### config.mk
export PLATFORM = asap7
export DESIGN_NAME = dctq_quant_ctrl_flat
export DESIGN_NICKNAME = d
export VERILOG_FILES = /design/src/rtl/dctq_quant_ctrl_if.sv /design/src/rtl/dctq_quant_ctrl.sv /design/src/flat_wrapper.sv
export SDC_FILE = /design/constraint.sdc
export NUM_CORES = 1
export LEC_CHECK = 0
export BUFFER_PORTS_ARGS = -buffer_cell BUFx2_ASAP7_75t_R
export CAP_MARGIN = 10
export CORE_ASPECT_RATIO = 0.9
export CORE_UTILIZATION = 43
export CORNER = BC
export DETAILED_ROUTE_END_ITERATION = 8
export GPL_TIMING_DRIVEN = 0
export PLACE_DENSITY_LB_ADDON = 0.08
export SYNTH_ARGS = -nofsm -noshare
export SYNTH_HDL_FRONTEND = slang
export SYNTH_SLANG_ARGS = --single-unit
### constraint.sdc
# times in ps, capacitances in fF
create_clock -name clk -period 289 [get_ports clk]
set_input_delay 14.45 -clock clk [delete_from_list [all_inputs] [get_ports clk]]
set_output_delay 14.45 -clock clk [all_outputs]
set_load 2 [all_outputs]
### src/rtl/dctq_quant_ctrl_if.sv
// Coefficient-in / quantised-result-out stream bundle for dctq_quant_ctrl.
// The slave side is the controller; the master side is the surrounding datapath.
interface dctq_quant_ctrl_if #(
    parameter int unsigned COEF_W = 12,
    parameter int unsigned OUT_W  = 9,
    parameter int unsigned IDX_W  = 6
) ();
    logic              coef_valid;
    logic              coef_ready;
    logic [COEF_W-1:0] coef_data;
    logic              out_valid;
    logic [IDX_W-1:0]  out_idx;
    logic [OUT_W-1:0]  out_data;

    modport master (
        output coef_valid,
        output coef_data,
        input  coef_ready,
        input  out_valid,
        input  out_idx,
        input  out_data
    );

    modport slave (
        input  coef_valid,
        input  coef_data,
        output coef_ready,
        output out_valid,
        output out_idx,
        output out_data
    );
endinterface

### src/rtl/dctq_quant_ctrl.sv
// Sequences one 8x8 DCT block through the pipelined quantisation multiplier,
// pairing each coefficient with its reciprocal and tagging results with their index.
module dctq_quant_ctrl #(
    parameter int unsigned MULT_LAT = 8,
    parameter int unsigned COEF_W   = 12,
    parameter int unsigned Q_W      = 8,
    parameter int unsigned OUT_W    = 9,
    parameter int unsigned BLK_N    = 64,
    parameter int unsigned IDX_W    = $clog2(BLK_N)
) (
    input  logic                clk,
    input  logic                rst_n,
    input  logic                qt_we,
    input  logic [IDX_W-1:0]    qt_addr,
    input  logic [Q_W-1:0]      qt_data,
    input  logic                blk_start,
    dctq_quant_ctrl_if.slave    cif,
    output logic [COEF_W-1:0]   mult_n1,
    output logic [Q_W-1:0]      mult_n2,
    input  logic [OUT_W-1:0]    mult_dctq,
    output logic                busy,
    output logic                blk_done
);

    typedef enum logic [1:0] {StIdle, StRun, StDrain, StDone} state_e;

    state_e           state_q, state_d;
    logic [IDX_W-1:0] idx_q, idx_d;
    logic [Q_W-1:0]   qt_q [BLK_N];
    logic [MULT_LAT:0] tag_vld_q;
    logic [IDX_W-1:0] tag_idx_q [MULT_LAT+1];
    logic             accept;
    logic             out_valid;

    assign accept = (state_q == StRun) && cif.coef_valid;

    always_comb begin
        state_d  = state_q;
        idx_d    = idx_q;
        busy     = 1'b0;
        blk_done = 1'b0;
        cif.coef_ready = 1'b0;
        unique case (state_q)
            StIdle: begin
                if (blk_start) begin
                    state_d = StRun;
                    idx_d   = '0;
                end
            end
            StRun: begin
                busy           = 1'b1;
                cif.coef_ready = 1'b1;
                if (accept) begin
                    idx_d = idx_q + IDX_W'(1);
                    if (idx_q == IDX_W'(BLK_N - 1)) state_d = StDrain;
                end
            end
            StDrain: begin
                busy = 1'b1;
                // The oldest stage leaves this cycle, so only younger stages matter.
                if (tag_vld_q[MULT_LAT-1:0] == '0) state_d = StDone;
            end
            StDone: begin
                blk_done = 1'b1;
                state_d  = StIdle;
            end
            default: state_d = StIdle;
        endcase
    end

    always_ff @(posedge clk or negedge rst_n) begin
        if (!rst_n) begin
            state_q <= StIdle;
            idx_q   <= '0;
            mult_n1 <= '0;
            mult_n2 <= '0;
        end else begin
            state_q <= state_d;
            idx_q   <= idx_d;
            mult_n1 <= accept ? cif.coef_data : '0;
            mult_n2 <= accept ? qt_q[idx_q] : '0;
        end
    end

    // Tag pipeline mirrors the multiplier latency; bubbles carry valid=0, idx=0.
    always_ff @(posedge clk or negedge rst_n) begin
        if (!rst_n) begin
            tag_vld_q <= '0;
            for (int i = 0; i <= int'(MULT_LAT); i++) tag_idx_q[i] <= '0;
        end else begin
            tag_vld_q    <= {tag_vld_q[MULT_LAT-1:0], accept};
            tag_idx_q[0] <= accept ? idx_q : '0;
            for (int i = 1; i <= int'(MULT_LAT); i++) tag_idx_q[i] <= tag_idx_q[i-1];
        end
    end

    // Table is frozen while a block is in flight.
    always_ff @(posedge clk or negedge rst_n) begin
        if (!rst_n) begin
            for (int i = 0; i < int'(BLK_N); i++) qt_q[i] <= '0;
        end else if (qt_we && !busy) begin
            qt_q[qt_addr] <= qt_data;
        end
    end

    assign out_valid    = tag_vld_q[MULT_LAT];
    assign cif.out_valid = out_valid;
    assign cif.out_idx   = tag_idx_q[MULT_LAT];
    assign cif.out_data  = out_valid ? mult_dctq : '0;

endmodule
### src/flat_wrapper.sv
// flat-port wrapper written by rule: the top's interface ports become plain ports
module dctq_quant_ctrl_flat 
#(
    parameter int unsigned MULT_LAT = 8,
    parameter int unsigned COEF_W   = 12,
    parameter int unsigned Q_W      = 8,
    parameter int unsigned OUT_W    = 9,
    parameter int unsigned BLK_N    = 64,
    parameter int unsigned IDX_W    = $clog2(BLK_N)
)
  (clk, rst_n, qt_we, qt_addr, qt_data, blk_start, mult_n1, mult_n2, mult_dctq, busy, blk_done, cif_coef_valid, cif_coef_data, cif_coef_ready, cif_out_valid, cif_out_idx, cif_out_data);
  dctq_quant_ctrl_if #(.COEF_W(COEF_W), .OUT_W(OUT_W), .IDX_W(IDX_W)) cif_i ();
  input  logic clk;
  input  logic rst_n;
  input  logic qt_we;
  input  logic [IDX_W-1:0] qt_addr;
  input  logic [Q_W-1:0] qt_data;
  input  logic blk_start;
  output logic [COEF_W-1:0] mult_n1;
  output logic [Q_W-1:0] mult_n2;
  input  logic [OUT_W-1:0] mult_dctq;
  output logic busy;
  output logic blk_done;
  input wire logic [$bits(cif_i.coef_valid)-1:0] cif_coef_valid;
  input wire logic [$bits(cif_i.coef_data)-1:0] cif_coef_data;
  output wire logic [$bits(cif_i.coef_ready)-1:0] cif_coef_ready;
  output wire logic [$bits(cif_i.out_valid)-1:0] cif_out_valid;
  output wire logic [$bits(cif_i.out_idx)-1:0] cif_out_idx;
  output wire logic [$bits(cif_i.out_data)-1:0] cif_out_data;
  assign cif_i.coef_valid = cif_coef_valid;
  assign cif_i.coef_data = cif_coef_data;
  assign cif_coef_ready = cif_i.coef_ready;
  assign cif_out_valid = cif_i.out_valid;
  assign cif_out_idx = cif_i.out_idx;
  assign cif_out_data = cif_i.out_data;
  dctq_quant_ctrl #(.MULT_LAT(MULT_LAT), .COEF_W(COEF_W), .Q_W(Q_W), .OUT_W(OUT_W), .BLK_N(BLK_N), .IDX_W(IDX_W)) u_core (.clk(clk), .rst_n(rst_n), .qt_we(qt_we), .qt_addr(qt_addr), .qt_data(qt_data), .blk_start(blk_start), .cif(cif_i), .mult_n1(mult_n1), .mult_n2(mult_n2), .mult_dctq(mult_dctq), .busy(busy), .blk_done(blk_done));
endmodule
==> reports/metrics.cfg <==
[run_status]
status=finished with violations
violations=negative setup slack

[floorplan]
start_util_pct=43.2
boundaryPins=79
core-area_um2=1020
die-width_um=35.7
dieArea_um2=1160
die_y_um=32.4
rows=112

[synthesis]
yosys_warnings=1
synthArstFlopShare_pct=100
ys_seq_elements=603
synth_cells=3061
netlist_area_um2=440
synth_seq_area_share_pct=51.9
avgSynthCellArea_um2=0.144
synth_top_flop_cell=DFFASRHQNx1
yosysUniqueCellTypes=30

[layout]
syn2layout_area_growth_pct=14.5
final_cell_mix=603 x DFFASRHQNx1, 603 x TIEHIx1, 526 x AO21x1
diodes=0
final_nets=3906
n_fill_cell=5516
stdcell_area_um2=504
multiInputGateArea_um2=176
drive_gt1_share_pct=23.6
seq_area_um2=229

[global_route]
grt_overflow=0
grt_pass1_wl_um=19600
grt_max_degree=117
grt.total_usage_pct=14.7
grt_pass1_vias=27000

[sta]
fmax_mhz=3450
setup_viol_count_final=1
setup_ws_ps=-0.786
worst_pin_slew_ps=263
holdWs_ps=6.02
fin_crit_ps=290
hold_viol=0
skew_ps=7.15
period_share_pct=100
relSlewSlack_pct=17.8
rsz0062_at_grt=false
slew_violations=0

[routing]
wl_um=14500
drt_pass1_iterations=5
drcViolationCount=0
drt-initial-drc-count=1082
vias=33800
ant_nets=0
via_per_inst=8.10
avgRoutedWirePerCell_um=3.47

[pwr]
p_sw_w=0.00424
leakagePower_nw=269
switching_share_pct=38.4
vdd_drop_max_v=0.00898
p_per_area_nw_per_um2=21900
pwr-share-comb_pct=43.9
power_frac_seq_pct=32.9
p_int_w=0.00679
clkPwrFrac_pct=23.2

[critical_path]
worstSetupStartpointType=register
crit_fanout=17
worstPathArrival_ps=353
critPathKind=reg -> reg
cp-end-kind=register
cp_data_required_time_ps=352

[placed_design]
dp_slack_ps=-18.1
io_buffers=71
placed_cell_area_um2=482
post-dp-hpwl_um=9910
gp_congestion=0.629

[clock_tree]
clkTransAtPathRegs_ps=15
htreeDepth=2
clock_sinks=603
cts_tree=done
cts_buffer_depth=3
clock_latency_ps=76
clockRootBuffer=BUFx8
cts-buffers-inserted=34

[hold_path]
hold_path_class=in -> async

[flow_run]
maxCapViolations=0

stage by stage:
stage	setup TNS [ps]	cells	power, W	utilization, %
after floorplan	0	3663	0.00701	-
after CTS	0	4166	0.0109	49.4
after global placement	-308165	4015	0.00846	47.1
final	-0.786	4171	0.0110	49.5
after global routing	0	4171	0.0112	49.5
after detailed placement	-62.5	4021	0.00830	47.3
critical path: stages, from the launching register on:
cell and delay (ps):
DFFASRHQNx1 39, BUFx2 26, INVx2 31, BUFx2 37, OA211x2 39, AO21x1 17
OA211x2 22, OR3x1 25, AO32x1 33
path summary, 6_finish.rpt:
path,start,endpoint,slack (ps),cells past startpoint
worst max-delay path,u_core.idx_q[2],u_core.mult_n2[0],-0.8,8
worst min-delay path,rst_n,u_core.qt_q[323],6,6
worst max register to register,u_core.idx_q[2],u_core.mult_n2[0],-0.8,8
worst min register to register,u_core.tag_idx_q[51],u_core.tag_idx_q[45],24,1
max in group asynchronous,rst_n,u_core.qt_q[114],38,9
min in group clk,qt_data[6],u_core.qt_q[198],7,4
what timing repair did:
item                                   4_1_cts  5_1_grt
hold buffers                                85        5
gates resized for setup                      7       14
setup endpoints to repair                    7       60
pin swaps                                    0        1
setup buffers                                0        2
endpoints found under the hold margin      328       60
sequential cells by signal, indices dropped and copies added (netlist names):
name                flops
u_core.tag_vld_q        9
u_core.qt_q           512
u_core.cif.out_idx      6
u_core.mult_n1         12
u_core.tag_idx_q       48
u_core.mult_n2          8
u_core.idx_q            6
u_core.state_q          2
cell type report:
| class | instances | area share (%) |
|---|---|---|
| tie | 603 | 5.23 |
| clock buffer | 55 | 2.87 |
| multi-input combinational | 1849 | 34.9 |
| timing repair buffer | 168 | 2.77 |
| tap | 281 | 1.63 |
| buffer | 258 | 4.19 |
| sequential | 603 | 45.3 |
| inverter | 349 | 3.04 |
| clock inverter | 5 | 0.0810 |
cells by family after synthesis:
family	after synthesis	synth area share, %
other cells	1	0.00993
simple gates	970	19.9
compound gates	877	19.9
buf+inv	608	8.23
xor+xnor	2	0.0761
flops	603	51.9
synthesized netlist by cell type, types with 4 or more instances:
library cell	instances	share of area, %
OA33x2	40	1.3
INVx1	347	3.4
BUFx2	192	3.2
NAND2x1	293	5.8
AND4x1	5	0.12
AO21x1	526	10
OAI21x1	11	0.29
OR2x2	10	0.20
AND3x1	83	1.6
OA211x2	253	6.7
AND2x4	44	1.5
NOR2x1	451	9.0
AO32x1	7	0.19
AND2x2	41	0.81
BUFx12f	4	0.24
OA21x2	36	0.83
DFFASRHQNx1	603	52
BUFx3	56	1.1
OR3x1	39	0.77
BUFx6f	6	0.20
power by group through the flow:
stage	clock network (W)	registers [W]	logic [W]
after floorplan	0	0.00365	0.00336
after global placement	0	0.00385	0.00461
after detailed placement	0	0.00369	0.00462
after CTS	0.00256	0.00363	0.00468
after global routing	0.00265	0.00365	0.00489
final	0.00256	0.00363	0.00484
metal layers:
metal  routed length (µm)  share of wire [%]  GRT usage, %  vias to the layer above
M4                   2290                 16          6.63                      209
M2                   5490                 38          37.1                    19500
M1                      -                  -             -                    11000
M6                     15               0.10        0.0694                        0
M5                    316                2.2          2.20                       14
M7                      0                  0             0                        -
M3                   6350                 44          26.9                     3028
No activity file was read; power rests on OpenSTA's default activity.
